==> config.mk <==
export PLATFORM = ihp-sg13g2
export DESIGN_NAME = rca_seq_add_ctrl
export DESIGN_NICKNAME = d
export VERILOG_FILES = /design/src/rtl/rca_seq_add_ctrl_pkg.sv /design/src/rtl/rca_seq_add_ctrl_rca4.sv /design/src/rtl/rca_seq_add_ctrl.sv
export SDC_FILE = /design/constraint.sdc
export NUM_CORES = 1
export LEC_CHECK = 0
export BUFFER_PORTS_ARGS = -buffer_cell sg13g2_buf_2
export CAP_MARGIN = 5
export CORE_UTILIZATION = 55
export CTS_BUF_LIST = sg13g2_buf_8
export CTS_CLUSTER_DIAMETER = 30
export CTS_CLUSTER_SIZE = 7
export DETAILED_ROUTE_END_ITERATION = 12
export GPL_ROUTABILITY_DRIVEN = 0
export PLACE_DENSITY = 0.85
export SYNTH_ARGS = -nofsm -noshare
export SYNTH_HDL_FRONTEND = slang
export SYNTH_SLANG_ARGS = --single-unit
==> constraint.sdc <==
create_clock -name clk -period 3.55 [get_ports clk]
set_clock_uncertainty 0.2 [all_clocks]
set_input_delay 0.355 -clock clk [delete_from_list [all_inputs] [get_ports clk]]
set_output_delay 0.355 -clock clk [all_outputs]
set_load 0.02 [all_outputs]
==> src/rtl/rca_seq_add_ctrl_pkg.sv <==
// Shared definitions for the chunked add/subtract sequencer: chunk width and FSM state encoding.
package rca_seq_add_ctrl_pkg;

    localparam int CHUNK_W = 4;

    typedef enum logic [1:0] {
        ST_IDLE = 2'd0,
        ST_RUN  = 2'd1,
        ST_DONE = 2'd2
    } state_t;

endpackage

==> src/rtl/rca_seq_add_ctrl_rca4.sv <==
// 4-bit ripple-carry adder shared by the sequencer; purely combinational.
module RCA_4_bit
    import rca_seq_add_ctrl_pkg::*;
(
    input  logic [CHUNK_W-1:0] i_a,
    input  logic [CHUNK_W-1:0] i_b,
    input  logic               i_c,
    output logic [CHUNK_W-1:0] o_s,
    output logic               o_c
);

    logic w_carry;

    // NOTE: every variable driven here gets a value before any branch or loop,
    // so no path can leave it unassigned and infer a latch.
    always_comb begin
        w_carry = i_c;
        o_s     = '0;
        for (int k = 0; k < CHUNK_W; k++) begin
            o_s[k]  = i_a[k] ^ i_b[k] ^ w_carry;
            w_carry = (i_a[k] & i_b[k]) | (w_carry & (i_a[k] ^ i_b[k]));
        end
        o_c = w_carry;
    end

endmodule

==> src/rtl/rca_seq_add_ctrl.sv <==
// Multi-cycle WIDTH-bit add/subtract: feeds one 4-bit chunk per cycle, LSB first,
// through a single shared ripple-carry adder and presents the result on a held handshake.
module rca_seq_add_ctrl
    import rca_seq_add_ctrl_pkg::*;
#(
    parameter int WIDTH = 16
)
(
    input  logic             clk,
    input  logic             rst_n,
    input  logic             in_valid,
    output logic             in_ready,
    input  logic [WIDTH-1:0] a,
    input  logic [WIDTH-1:0] b,
    input  logic             c_in,
    input  logic             sub,
    output logic             out_valid,
    input  logic             out_ready,
    output logic [WIDTH-1:0] sum,
    output logic             c_out,
    output logic             ovf,
    output logic             busy
);

    localparam int NCHUNK = WIDTH / CHUNK_W;
    localparam int CW     = (NCHUNK > 1) ? $clog2(NCHUNK) : 1;

    if ((WIDTH % CHUNK_W) != 0 || WIDTH < CHUNK_W) begin : g_width_check
        $error("rca_seq_add_ctrl: WIDTH must be a multiple of 4 and at least 4");
    end

    state_t                   r_state;
    state_t                   w_state_next;
    logic [CW-1:0]            r_cnt;
    logic [WIDTH-1:0]         r_a;
    logic [WIDTH-1:0]         r_b;
    logic [WIDTH-1:0]         r_res;
    logic                     r_carry;
    logic [WIDTH-1:0]         r_sum;
    logic                     r_c_out;
    logic                     r_ovf;
    logic [CHUNK_W-1:0]       w_rca_s;
    logic                     w_rca_c;
    logic                     w_last;
    logic                     w_accept;
    logic [WIDTH+CHUNK_W-1:0] w_res_cat;

    RCA_4_bit u_rca (
        .i_a (r_a[CHUNK_W-1:0]),
        .i_b (r_b[CHUNK_W-1:0]),
        .i_c (r_carry),
        .o_s (w_rca_s),
        .o_c (w_rca_c)
    );

    assign w_last    = (r_cnt == CW'(NCHUNK - 1));
    assign w_accept  = in_valid && in_ready;
    // New chunk enters at the top; after NCHUNK shifts the whole result is aligned.
    assign w_res_cat = {w_rca_s, r_res};

    // NOTE: all clocked state uses non-blocking assignment so every register
    // samples pre-edge values regardless of statement order.
    always_ff @(posedge clk) begin
        if (!rst_n) r_state <= ST_IDLE;
        else        r_state <= w_state_next;
    end

    always_comb begin
        w_state_next = r_state;
        case (r_state)
            ST_IDLE: if (in_valid)  w_state_next = ST_RUN;
            ST_RUN:  if (w_last)    w_state_next = ST_DONE;
            ST_DONE: if (out_ready) w_state_next = ST_IDLE;
            default:                w_state_next = ST_IDLE;
        endcase
    end

    always_ff @(posedge clk) begin
        if (!rst_n) begin
            r_cnt   <= '0;
            r_a     <= '0;
            r_b     <= '0;
            r_res   <= '0;
            r_carry <= 1'b0;
            r_sum   <= '0;
            r_c_out <= 1'b0;
            r_ovf   <= 1'b0;
        end else if (w_accept) begin
            // Subtraction is a + ~b + 1; the +1 rides in as the first chunk carry.
            r_a     <= a;
            r_b     <= sub ? ~b : b;
            r_carry <= sub ? 1'b1 : c_in;
            r_cnt   <= '0;
        end else if (r_state == ST_RUN) begin
            r_a     <= r_a >> CHUNK_W;
            r_b     <= r_b >> CHUNK_W;
            r_res   <= w_res_cat[WIDTH+CHUNK_W-1:CHUNK_W];
            r_carry <= w_rca_c;
            r_cnt   <= r_cnt + CW'(1);
            if (w_last) begin
                r_sum   <= w_res_cat[WIDTH+CHUNK_W-1:CHUNK_W];
                r_c_out <= w_rca_c;
                // Overflow: carry out of the MSB differs from carry into it.
                r_ovf   <= w_rca_c ^ (w_rca_s[CHUNK_W-1] ^ r_a[CHUNK_W-1] ^ r_b[CHUNK_W-1]);
            end
        end
    end

    assign in_ready  = (r_state == ST_IDLE);
    assign out_valid = (r_state == ST_DONE);
    assign busy      = (r_state != ST_IDLE);
    assign sum       = r_sum;
    assign c_out     = r_c_out;
    assign ovf       = r_ovf;

endmodule

After elaboration in Yosys (flattened, before gate mapping)
Index checks and enable logic that the tools add are counted.
{"block": "word_totals", "regBits": 71, "latch_bits": 0, "ram_bits": 0, "mem_bits_ro": 0, "word_cells": 62, "memories": 0}
{"block": "classes", "n_addsub": 1, "multipliers": 0, "div_mod_pow": 0, "n_lt_le_gt_ge": 0, "eq_ne": 6, "shifts": 0, "n_mux": 12, "bitwise_logic": 26, "n_reduce_logical": 8}
{"op": "$mux W16", "n": 5}
{"op": "$not A16 Y16", "n": 1}
{"op": "$xor A1 B1 Y1", "n": 11}
{"op": "$and A1 B1 Y1", "n": 8}
{"op": "$mux W2", "n": 3}
{"op": "$pmux W2 S3", "n": 1}
{"op": "$reduce_and A3 Y1", "n": 2}
{"op": "$eq A2 B2 Y1 const B", "n": 2}
{"op": "$ne A2 B2 Y1 const B", "n": 2}
{"op": "$or A1 B1 Y1", "n": 4}
{"op": "$reduce_bool A2 Y1", "n": 2}
{"op": "$mux W1", "n": 3}
{"op": "$add A2 B1 Y2 const B", "n": 1}
{"op": "$eq A2 B1 Y1 const B", "n": 1}
{"op": "$logic_not A2 Y1", "n": 1}
{"op": "$ne A2 B1 Y1 const B", "n": 1}
{"op": "$not A1 Y1", "n": 2}
{"op": "$reduce_and A2 Y1", "n": 1}
{"op": "$reduce_or A2 Y1", "n": 1}
{"op": "$logic_and A1 B1 Y1", "n": 1}

Longest topological paths before layout
Gate-level depths: netlist (run 1).
{"block": "depth", "depth_word": 11, "ltp_mapped": 7}

By module
A second synthesis (run 1) with hierarchy kept.
{"block": "unflattened", "cells_unflattened": 364, "hier_area_um2": 6153.7}
{"module": "rca_seq_add_ctrl", "n_inst": 1, "cells_each": 342, "area_each_um2": 5914.3, "seq_area_each_um2": 3282.2}
{"module": "RCA_4_bit", "n_inst": 1, "cells_each": 22, "area_each_um2": 239.5, "seq_area_each_um2": 0.0}

Least setup slack after synthesis (run 1)
OpenSTA, ideal clock, no wires.
{"block": "synth_path", "path_kind": "input port to flip-flop", "start": "input port sub", "end": "register r_b[10]", "setup_ns": 0.127, "arrival_time_ns": 0.902, "path_slack_ns": 2.321, "cell_stages": 5, "path_cell_list": "buf_2 buf_2 xor2_1 a22oi_1 a21oi_2"}
{"block": "synth_between", "elab_chain_len": 2}
{"item": "start, declared", "line": "rca_seq_add_ctrl.sv:16", "text": "input logic sub,"}
{"item": "$mux W16", "line": "rca_seq_add_ctrl.sv:91", "text": "r_b <= sub ? ~b : b;"}
{"item": "$mux W16", "line": "rca_seq_add_ctrl.sv:88", "text": "end else if (w_accept) begin"}
{"item": "end signal, assigned", "line": "rca_seq_add_ctrl.sv:91"}
{"item": "end signal, assigned", "line": "rca_seq_add_ctrl.sv:96", "text": "r_b <= r_b >> CHUNK_W;"}
{"item": "end, declared", "line": "rca_seq_add_ctrl.sv:36", "text": "logic [WIDTH-1:0] r_b;"}
No other way between the ends.
A chain may end at the register's enable or synchronous reset.

Final worst setup path (run 1)
{"block": "layout_path", "start": "register r_state[0]", "end": "register r_b[0]"}
{"block": "layout_between", "elab_chain_len": 3, "elab_cells_between_ends": 5, "classes_between": "eq/ne: 1; mux: 1; reduce/logical: 3"}
{"item": "start, declared", "line": "rca_seq_add_ctrl.sv:32", "text": "state_t r_state;"}
{"item": "start signal, assigned", "line": "rca_seq_add_ctrl.sv:65", "text": "else r_state <= w_state_next;"}
{"item": "$logic_not A2 Y1", "line": "rca_seq_add_ctrl.sv:109", "text": "assign in_ready = (r_state == ST_IDLE);"}
{"item": "$logic_and A1 B1 Y1", "line": "rca_seq_add_ctrl.sv:57", "text": "assign w_accept = in_valid && in_ready;"}
{"item": "$mux W16 or $reduce_bool A2 Y1 (tied branches)"}
Parallel ways exist; a longest one is shown, timed or not.

==> impl_summary.txt, run 1 <==
----------------------------------------------------
[Logic synthesis]
  Simple logic cell fraction of the synthesized area ... 18.9%
  Compound-Gate Fraction of Synth Area ... 17.5%
  Post-synth design cell area ... 0.00629 mm^2
  Unique cell type count in the Yosys netlist ... 31
  Proportion of synthesized area in mux cells ... 0%
  Number of synthesized register bits ... 67
  Xor and xnor area share after synthesis ... 5.77%
  Largest family of logic cells by synthesized area ... simple AND/OR/NAND/NOR gates
  Average cell area after synthesis ... 17.2 um^2
  Share of the yosys chip area belonging to registers ... 52.2%
  Post-Syn Instances ... 366
  Warnings, synthesis ... 1

[STA]
  Worst slew margin relative to its limit ... 88.0%
  Setup Total Neg Slack ... 0 ns
  Transition time at the pin with the least slew margin ... 0.301 ns
  Max-fanout violation count ... 1
  Achievable Freq ... 0.547 GHz
  Final-report hold violation count ... 0
  Minimum clock period ... 1.83 ns
  RSZ-0062 raised after global routing ... no
  Final count of pins violating max slew ... 0
  Final setup fails ... 0
  Post-route clock period utilization ... 51.5%

[Power and ir drop]
  Power per cell area ... 232 mW/mm^2
  Static leakage power ... 239 nW
  IR Drop Worst-Case VDD ... 3650 uV

[Setup path]
  Worst R2R Path Depth ... 7
  Launch point of the critical path ... r_state[0]
  Worst Path Class, Setup ... reg2reg
  WP data arrival ... 1.72 ns
  Capture point of the worst path ... r_b[0]
  Register-to-register setup slack ... 1.72 ns
  Largest driver fanout on the critical path ... 8
  Critical Path Source Type ... flip-flop
  Worst Path Required ... 3.44 ns
  Nature of the critical path endpoint ... flip-flop
  FF-to-FF Start ... r_state[0]
  R2R Path End ... r_b[0]

[Clock network]
  Quantity of gates resized following cts ... 0
  Clock Latency Late Sink ... 0.23 ns
  Inserted Clock Buffers ... 17
  H-tree level count ... 4
  CTS tree ... built
  Number of hold buffers added after CTS ... 0
  Clk pin slew, worst setup/hold paths ... 0.03 ns
  Number of sinks driven by the clock tree ... 67
  Post-CTS setup buffer count ... 0
  Max clock buf depth ... 2
  CTS Root Cell ... sg13g2_buf_8

[Global route]
  Leftover overflow at the end of global routing ... 0
  Initial antenna violation count ... 0
  Overall routing resource usage ... 8.15%
  Pin count of the biggest net entering global routing ... 17
  Global-route wire length before repair ... 18.2 mm
  Vias in the first global route ... 2962

[Routing]
  Detailed-router iteration count before antenna repair ... 4
  Residual DRC count ... 0
  Vias post-DR ... 2840
  DRT iter0 DRCs ... 184
  Routed len/inst ... 21.7 um
  Via-to-Cell Ratio ... 5.44
  Detail Route Antenna Nets ... 0
  Final wirelength ... 11.3 mm

[Placement]
  Count of buffers inserted at the top-level ports ... 58
  Detailed-placement wirelength estimate ... 8.69 mm

[Run status]
  Violated checks ... fanout limit
  Run status ... finished with violations

[Final layout]
  NumNets Final ... 549
  Share of post-route cells with drive strength above 1 ... 23.6%
  Antenna Cells ... 0
  Fraction of the core area covered by cells at the end of the flow ... 70.6%
  Area growth, synth to finish ... 22.0%

[Floorplan]
  Ports ... 59
  Chip height ... 142 um
  Placeable core region ... 0.0109 mm^2
  Initial core utilization ... 57.8%
  # Taps ... 0
  Number of cell rows ... 27
  Width of the die ... 142 um
  DIE AREA ... 0.0201 mm^2

[Min path]
  Path class of the lowest-slack min-delay path ... reg2reg

[Run]
  Count of maximum capacitance violations ... 0

----------------------------------------------------
-- sequential cells by signal, summed over array words and instances (netlist names) --
register / count
r_a: 16
r_b: 16
sum: 16
r_res: 12
r_cnt: 2
r_state: 2
c_out: 1
ovf: 1
r_carry: 1
-- critical path, stage by stage (launching register included) --
cell             delay [ns]
sg13g2_dfrbpq_1        0.24
sg13g2_nor2b_1         0.31
sg13g2_buf_1           0.21
sg13g2_buf_1           0.17
sg13g2_buf_1           0.16
sg13g2_buf_1           0.19
sg13g2_a22oi_1         0.12
sg13g2_a21oi_1         0.09
-- logic make-up (layout without fill, tap and decap cells) --
group                  count (synthesis)  count (layout)
AO/OA/AOI/OAI                        102             102
AND/OR/NAND/NOR                      137             137
other                                  1              67
flip-flops                            67              67
XOR/XNOR                              25              25
buffers and inverters                 34             124
-- Yosys cell counts --
cell type        count  area (um^2)
sg13g2_xnor2_1       6         87.1
sg13g2_a21oi_1      43          390
sg13g2_buf_2        15          136
sg13g2_and2_1        5         45.4
sg13g2_a21o_2        1         14.5
sg13g2_tiehi         1         7.26
sg13g2_nor2b_1       2         18.1
sg13g2_a21o_1        1         12.7
sg13g2_nor3_1        9         81.6
sg13g2_nor2_1        6         43.5
sg13g2_xor2_1       19          276
sg13g2_dfrbpq_1     67         3280
sg13g2_nand2_2      20          218
sg13g2_nand3_1      14          127
sg13g2_nor3_2        2         32.7
sg13g2_or3_1         1         12.7
sg13g2_a22oi_1      25          271
sg13g2_a221oi_1      1         14.5
sg13g2_buf_4         4         58.1
sg13g2_and4_1        2         29.0
sg13g2_or2_1         1         9.07
sg13g2_nand2_1      67          486
sg13g2_buf_1         9         65.3
sg13g2_nand4_1       2         21.8
sg13g2_buf_8         3         70.8
sg13g2_a21oi_2      21          305
sg13g2_nand2b_1      2         18.1
sg13g2_and3_2        1         12.7
sg13g2_nor2_2        3         32.7
sg13g2_inv_1         3         16.3
sg13g2_o21ai_1      10         90.7
-- final cells by class --
| type | count | area [um^2] |
|---|---|---|
| sequential | 67 | 3280 |
| multi-input combinational | 264 | 2650 |
| timing repair buffer | 91 | 766 |
| fill | 527 | 3200 |
| clock inverter | 13 | 70.8 |
| tie | 67 | 486 |
| inverter | 3 | 16.3 |
| clock buffer | 17 | 401 |
-- routing by layer --
layer | vias up | GRT usage [%] | wire length, um
Metal5 | - | 0 | 0
Metal1 | 1536 | - | -
Metal4 | 0 | 0 | 368
Metal2 | 1248 | 22.4 | 6430
Metal3 | 56 | 11.5 | 4510
-- power by group --
part           switching, mW  internal, mW  total (mW)
clock network          0.214         0.359       0.572
logic                 0.0782        0.0500       0.128
registers             0.0180          1.06        1.08
total                  0.310          1.47        1.78
-- through the flow --
stage / area, um^2 / setup slack, ns / power, mW / hold slack, ns / instances
2_1_floorplan: 6770 / 2.32 / 1.18 / 0.0725 / 432
3_3_place_gp: 7200 / 1.83 / 1.21 / 0.0834 / 492
3_5_place_dp: 7200 / 1.76 / 1.21 / 0.0882 / 492
4_1_cts: 7670 / 1.71 / 1.79 / 0.0927 / 522
5_1_grt: 7670 / 1.55 / 1.84 / 0.0909 / 522
6_report: 7670 / 1.72 / 1.78 / 0.0951 / 522
-- placed cells by master, fill, tap and decap left out, drive strengths merged, types with 2 or more instances in the layout --
cell type	n
and2	5
dfrbpq	67
buf	108
nand2	87
nor2b	2
o21ai	10
nand4	2
nor2	9
a21oi	64
xnor2	6
nand3	14
nand2b	2
tiehi	67
a22oi	25
nor3	11
and4	2
a21o	2
inv	16
xor2	19
-- worst min path at each step --
stage / startpoint / endpoint / slack, ns / cells past startpoint
after floorplan: r_res[4] / sum[0] / 0.07 / 2
after global placement: r_res[4] / sum[0] / 0.08 / 2
after detailed placement: r_res[4] / sum[0] / 0.09 / 2
after CTS: a[14] / r_a[14] / 0.09 / 3
after global routing: a[13] / r_a[13] / 0.09 / 3
final: sum[9] / sum[9] / 0.1 / 2
No activity file was read; power rests on OpenSTA's default activity.
==> inputs of run 2 (changes only) <==
- CORE_UTILIZATION: 55 -> 52
- PLACE_DENSITY: 0.85 -> 0.84
- clock period: 3.55 -> 1.51 ns (I/O delays scaled with it)
==> impl_summary.txt, run 2 (synthesis results as in run 1) <==
----------------------------------------------------
[Global route]
  Leftover overflow at the end of global routing ... 0 (unchanged)
  Global-route wire length before repair ... 19.6 mm (was 18.2 mm)
  Pin count of the biggest net entering global routing ... 17 (unchanged)
  Vias in the first global route ... 3129 (was 2962)
  Initial antenna violation count ... 0 (unchanged)
  Overall routing resource usage ... 8.06% (was 8.15%)

[Setup path]
  WP data arrival ... 1.31 ns (was 1.72 ns)
  Register-to-register setup slack ... 0.12 ns (was 1.72 ns)
  Worst path slowest cell ... sg13g2_dlygate4sd3_1 (was sg13g2_nor2b_1)
  FF-to-FF Start ... r_state[0] (unchanged)
  Critical path cell sequence ... dlygate4sd3_1 -> buf_2 -> and2_1 -> nor2_2 -> buf_1 -> nand2_2 -> a21oi_2 (was nor2b_1 -> buf_1 -> buf_1 -> buf_1 -> buf_1 -> a22oi_1 -> a21oi_1)
  Worst Path Required ... 1.41 ns (was 3.44 ns)
  Nature of the critical path endpoint ... flip-flop (unchanged)
  Worst Path Class, Setup ... in2reg (was reg2reg)
  Launch point of the critical path ... in_valid (was r_state[0])
  Critical Path Source Type ... primary input (was flip-flop)
  Worst R2R Path Depth ... 6 (was 7)
  Largest driver fanout on the critical path ... 7 (was 8)
  R2R Path End ... r_a[7] (was r_b[0])
  Largest stage delay on the critical path ... 0.37 ns (was 0.31 ns)

[Floorplan]
  Placeable core region ... 0.0116 mm^2 (was 0.0109 mm^2)
  DIE AREA ... 0.0210 mm^2 (was 0.0201 mm^2)
  Width of the die ... 145 um (was 142 um)
  Chip height ... 145 um (was 142 um)
  Number of cell rows ... 28 (was 27)
  Initial core utilization ... 54.3% (was 57.8%)
  # Taps ... 0 (unchanged)
  Ports ... 59 (unchanged)

[Final layout]
  Share of post-route cells with drive strength above 1 ... 23.7% (was 23.6%)
  Area growth, synth to finish ... 29.6% (was 22.0%)
  Antenna Cells ... 0 (unchanged)
  Leading cell types in the layout, fill and taps excluded ... sg13g2_nand2_1, sg13g2_dfrbpq_1, sg13g2_tiehi, sg13g2_buf_2, sg13g2_a21oi_1 (unchanged)
  NumNets Final ... 579 (was 549)
  Register cell area after layout ... 0.00328 mm^2 (unchanged)
  Fillers ... 541 (was 527)
  Multi-input gate area in the final layout ... 0.00265 mm^2 (about the same)

[Min path]
  Path class of the lowest-slack min-delay path ... in2reg (was reg2reg)
  Min-delay src ... b[7] (was sum[9])
  Worst Hold Path EP ... r_b[7] (was sum[9])
  Cell depth of the worst min-delay path ... 4 (was 2)

[STA]
  RSZ-0062 raised after global routing ... no (unchanged)
  Transition time at the pin with the least slew margin ... 0.253 ns (was 0.301 ns)
  Max-fanout violation count ... 1 (unchanged)
  Setup Total Neg Slack ... 0 ns (unchanged)
  Achievable Freq ... 0.708 GHz
  Final-report hold violation count ... 0 (unchanged)
  Final setup fails ... 0 (unchanged)
  Worst slew margin relative to its limit ... 89.9% (was 88.0%)
  Final count of pins violating max slew ... 0 (unchanged)
  Minimum clock period ... 1.41 ns
  Post-route clock period utilization ... 93.6%

[Placement]
  Detailed-placement wirelength estimate ... 8.62 mm (was 8.69 mm)
  Count of buffers inserted at the top-level ports ... 58 (unchanged)

[Clock network]
  CTS Root Cell ... sg13g2_buf_8 (unchanged)
  Clk pin slew, worst setup/hold paths ... 0.03 ns (about the same)
  Inserted Clock Buffers ... 17 (unchanged)
  Max clock buf depth ... 2 (unchanged)
  H-tree level count ... 4 (unchanged)
  Post-CTS setup buffer count ... 0 (unchanged)
  Number of sinks driven by the clock tree ... 67 (unchanged)
  Clock Latency Late Sink ... 0.22 ns (was 0.23 ns)
  CTS tree ... built (unchanged)

[Run status]
  Violated checks ... fanout limit (unchanged)
  Run status ... finished with violations (unchanged)

[Routing]
  Final wirelength ... 11.9 mm (was 11.3 mm)
  Vias post-DR ... 3027 (was 2840)
  Detailed-router iteration count before antenna repair ... 4 (unchanged)
  Detail Route Antenna Nets ... 0 (unchanged)
  DRT iter0 DRCs ... 189 (was 184)
  Residual DRC count ... 0 (unchanged)
  Routed len/inst ... 21.5 um (was 21.7 um)
  Via-to-Cell Ratio ... 5.48 (was 5.44)

[Power and ir drop]
  Overall Power ... 4.25 mW (was 1.78 mW)
  IR Drop Worst-Case VDD ... 5990 uV (was 3650 uV)
  Power per cell area ... 522 mW/mm^2 (was 232 mW/mm^2)
  Static leakage power ... 268 nW (was 239 nW)

[Run]
  Count of maximum capacitance violations ... 0 (unchanged)

----------------------------------------------------
run 2: critical path: cells and delay by family:
| kind | cells | cell delay, ns |
|---|---|---|
| simple gates | 3 | 0.40 |
| buf+inv | 3 | 0.69 |
| compound gates | 1 | 0.07 |
run 2: timing repair:
item / 4_1_cts / 5_1_grt
hold buffers: 25 / 0
setup endpoints to repair: 0 / 35
hold endpoints to repair: 32 / 0
gates resized for setup: 0 / 1
run 2: where the power goes:
| part | total (mW) | internal, mW | switching, mW |
|---|---|---|---|
| Sequential | 2.54 | 2.49 | 0.0417 |
| Clock | 1.36 | 0.843 | 0.520 |
| Combinational | 0.354 | 0.158 | 0.195 |
| Total | 4.25 | 3.50 | 0.757 |
run 2: routing by layer:
layer / wire length [um] / vias up / part of all wire, % / global-route usage [%]
Metal4: 488 / 0 / 4.1 / 0.153
Metal2: 6740 / 1338 / 57 / 22.5
Metal5: 0 / - / 0 / 0
Metal1: - / 1598 / - / -
Metal3: 4640 / 91 / 39 / 11.0
run 2: layout make-up:
| cell class | instances | share of cell area, % |
|---|---|---|
| multi-input cells | 264 | 32.6 |
| clock buffers | 17 | 4.92 |
| inverters | 3 | 0.200 |
| repair buffers | 121 | 15.2 |
| flip-flops and latches | 67 | 40.3 |
| tie cells | 67 | 5.97 |
| clock inverters | 13 | 0.868 |
run 2: metrics by stage:
step / setup WS, ns / util, % / instances / area, um^2 / hold slack [ns]
floorplan: 0.328 / - / 432 / 6770 / 0.0562
global placement: 0.151 / 62.7 / 496 / 7260 / 0.0833
detailed placement: 0.0684 / 62.7 / 497 / 7260 / 0.0910
CTS: 0.0611 / 70.3 / 552 / 8140 / 0.00443
global route: 0.0395 / 70.3 / 552 / 8150 / 0.00976
finish: 0.0969 / 70.3 / 552 / 8150 / 0.0177
run 2: how the worst max path moves through the flow:
stage              to  slack [ns]  cells after the start
6_report       r_a[7]         0.1                      7
2_1_floorplan  r_a[0]        0.33                      7
3_5_place_dp   r_a[7]        0.07                      6
4_1_cts        r_a[7]        0.06                      6
3_3_place_gp   sum[1]        0.15                      5
5_1_grt        r_a[7]        0.04                      6
==> inputs of run 3 (changes only) <==
- CORE_UTILIZATION: 52 -> 35
- PLACE_DENSITY: 0.84 -> 0.61
==> impl_summary.txt, run 3 (synthesis results as in run 1) <==
----------------------------------------------------
[Run status]
  Run status ... finished with violations (unchanged)
  Violated checks ... fanout limit (unchanged)

[Final layout]
  Share of post-route cells with drive strength above 1 ... 25.4% (was 23.7%)
  Leading cell types in the layout, fill and taps excluded ... sg13g2_buf_2, sg13g2_nand2_1, sg13g2_dfrbpq_1, sg13g2_tiehi, sg13g2_a21oi_1 (was sg13g2_nand2_1, sg13g2_dfrbpq_1, sg13g2_tiehi, sg13g2_buf_2, sg13g2_a21oi_1)
  Area growth, synth to finish ... 30.0% (was 29.6%)
  NumNets Final ... 579 (unchanged)
  Fraction of the core area covered by cells at the end of the flow ... 46.3% (was 70.3%)
  Finished Layout Cells ... 552 (unchanged)
  Most common library cell in the layout ignoring fill and taps ... sg13g2_buf_2
  Antenna Cells ... 0 (unchanged)
  Final design area excluding fillers ... 0.00817 mm^2 (was 0.00815 mm^2)

[Routing]
  Wire length on Metal4 ... 110 um (was 488 um)
  Metal2 wire length ... 6.60 mm (was 6.74 mm)
  Vias post-DR ... 2904 (was 3027)
  Via-to-Cell Ratio ... 5.26 (was 5.48)
  Residual DRC count ... 0 (unchanged)
  Routed len/inst ... 21.3 um (was 21.5 um)
  DRT iter0 DRCs ... 164 (was 189)
  Detailed-router iteration count before antenna repair ... 4 (unchanged)
  Detail Route Antenna Nets ... 0 (unchanged)
  Wire length on Metal3 ... 5.05 mm (was 4.64 mm)
  Final wirelength ... 11.8 mm (was 11.9 mm)

[Global route]
  Global-route wire length before repair ... 19.0 mm (was 19.6 mm)
  Leftover overflow at the end of global routing ... 0 (unchanged)
  Overall routing resource usage ... 5.86% (was 8.06%)
  Pin count of the biggest net entering global routing ... 17 (unchanged)
  Initial antenna violation count ... 0 (unchanged)
  Vias in the first global route ... 3058 (was 3129)

[STA]
  Achievable Freq ... 0.731 GHz (was 0.708 GHz)
  Max-fanout violation count ... 1 (unchanged)
  Worst-case setup margin in the final layout ... 0.142 ns (was 0.0969 ns)
  Final hold slack ... 0.0106 ns (was 0.0177 ns)
  Worst slew margin relative to its limit ... 90.4% (was 89.9%)
  Final setup fails ... 0 (unchanged)
  Setup Total Neg Slack ... 0 ns (unchanged)
  Transition time at the pin with the least slew margin ... 0.241 ns (was 0.253 ns)
  Post-route clock period utilization ... 90.6% (was 93.6%)
  Minimum clock period ... 1.37 ns (was 1.41 ns)
  Final count of pins violating max slew ... 0 (unchanged)
  Final-report hold violation count ... 0 (unchanged)
  RSZ-0062 raised after global routing ... no (unchanged)

[Clock network]
  Clk pin slew, worst setup/hold paths ... 0.03 ns (about the same)
  Clock Latency Late Sink ... 0.23 ns (was 0.22 ns)
  Inserted Clock Buffers ... 17 (unchanged)
  CTS Root Cell ... sg13g2_buf_8 (unchanged)
  Max clock buf depth ... 2 (unchanged)
  Number of sinks driven by the clock tree ... 67 (unchanged)
  H-tree level count ... 4 (unchanged)
  CTS tree ... built (unchanged)

[Setup path]
  Nature of the critical path endpoint ... flip-flop (unchanged)
  Worst Path Class, Setup ... reg2reg (was in2reg)
  Largest driver fanout on the critical path ... 8 (was 7)
  Worst Path Required ... 1.41 ns (about the same)
  WP data arrival ... 1.27 ns (was 1.31 ns)
  Critical Path Source Type ... flip-flop (was primary input)
  Worst R2R Path Depth ... 6 (unchanged)

[Floorplan]
  Chip height ... 169 um (was 145 um)
  Ports ... 59 (unchanged)
  Number of cell rows ... 35 (was 28)
  Placeable core region ... 0.0177 mm^2 (was 0.0116 mm^2)
  Width of the die ... 169 um (was 145 um)
  DIE AREA ... 0.0286 mm^2 (was 0.0210 mm^2)
  Initial core utilization ... 35.6% (was 54.3%)
  # Taps ... 0 (unchanged)

[Power and ir drop]
  Cell internal pwr ... 3.50 mW (about the same)
  IR Drop Worst-Case VDD ... 12900 uV (was 5990 uV)
  Static leakage power ... 633 nW (was 268 nW)
  Net switching component of the power ... 0.759 mW (was 0.757 mW)
  Power per cell area ... 521 mW/mm^2 (was 522 mW/mm^2)
  Power share of the clock group ... 32.2% (was 32.1%)
  Combinational share of power ... 8.3% (about the same)
  Switching power share of the total ... 17.8% (about the same)
  Relative contribution of sequential cells to total power ... 59.5% (was 59.6%)
  Overall Power ... 4.26 mW (was 4.25 mW)

[Placement]
  Place WS ... 0.0715 ns (was 0.0684 ns)
  Area of placed instances ... 0.00727 mm^2 (was 0.00726 mm^2)
  Count of buffers inserted at the top-level ports ... 58 (unchanged)
  Number of placed cells counting well taps ... 496 (was 497)
  Detailed-placement wirelength estimate ... 8.82 mm (was 8.62 mm)

[Min path]
  Cell depth of the worst min-delay path ... 4 (unchanged)
  Path class of the lowest-slack min-delay path ... in2reg (unchanged)

[Run]
  Count of maximum capacitance violations ... 0 (unchanged)

----------------------------------------------------
[run 3: metal layers]
layer   up-vias  GRT usage, %  part of all wire [%]
Metal5        -             0                     0
Metal4        0             0                  0.94
Metal3       31          8.89                    43
Metal2     1276          15.3                    56
Metal1     1597             -                     -
[run 3: area by class of cell]
cell class	count	area, um^2
Fill cell	1062	9480
Sequential cell	67	3280
Multi-Input combinational cell	264	2650
Timing Repair Buffer	121	1260
Tie cell	67	486
Clock buffer	17	401
Clock inverter	13	70.8
Inverter	3	16.3
[run 3: final timing paths]
kind	from	endpoint	slack [ns]
max	r_state[0]	r_a[1]	0.14
min	b[7]	r_b[7]	0.01
min reg2reg	r_res[5]	sum[1]	0.09
max reg2reg	r_state[0]	r_a[1]	0.14
[run 3: timing repair]
action	4_1_cts	5_1_grt
gates resized for setup	0	2
hold endpoints to repair	33	0
setup endpoints to repair	0	8
setup buffers	0	0
hold buffers	26	0
[run 3: worst max-delay path, cell delays in order, from the launching register on]
cell and delay [ns]:
sg13g2_dfrbpq_1 0.22, sg13g2_nor2b_2 0.12, sg13g2_buf_2 0.13, sg13g2_nor2_2 0.21, sg13g2_buf_2 0.22, sg13g2_nand2_2 0.08, sg13g2_a21oi_2 0.07
[run 3: power groups by stage]
stage | Sequential [mW] | Combinational, mW | Clock, mW
5_1_grt | 2.54 | 0.393 | 1.49
6_report | 2.53 | 0.352 | 1.37
3_3_place_gp | 2.55 | 0.303 | 0
4_1_cts | 2.53 | 0.350 | 1.41
3_5_place_dp | 2.56 | 0.308 | 0
2_1_floorplan | 2.54 | 0.231 | 0
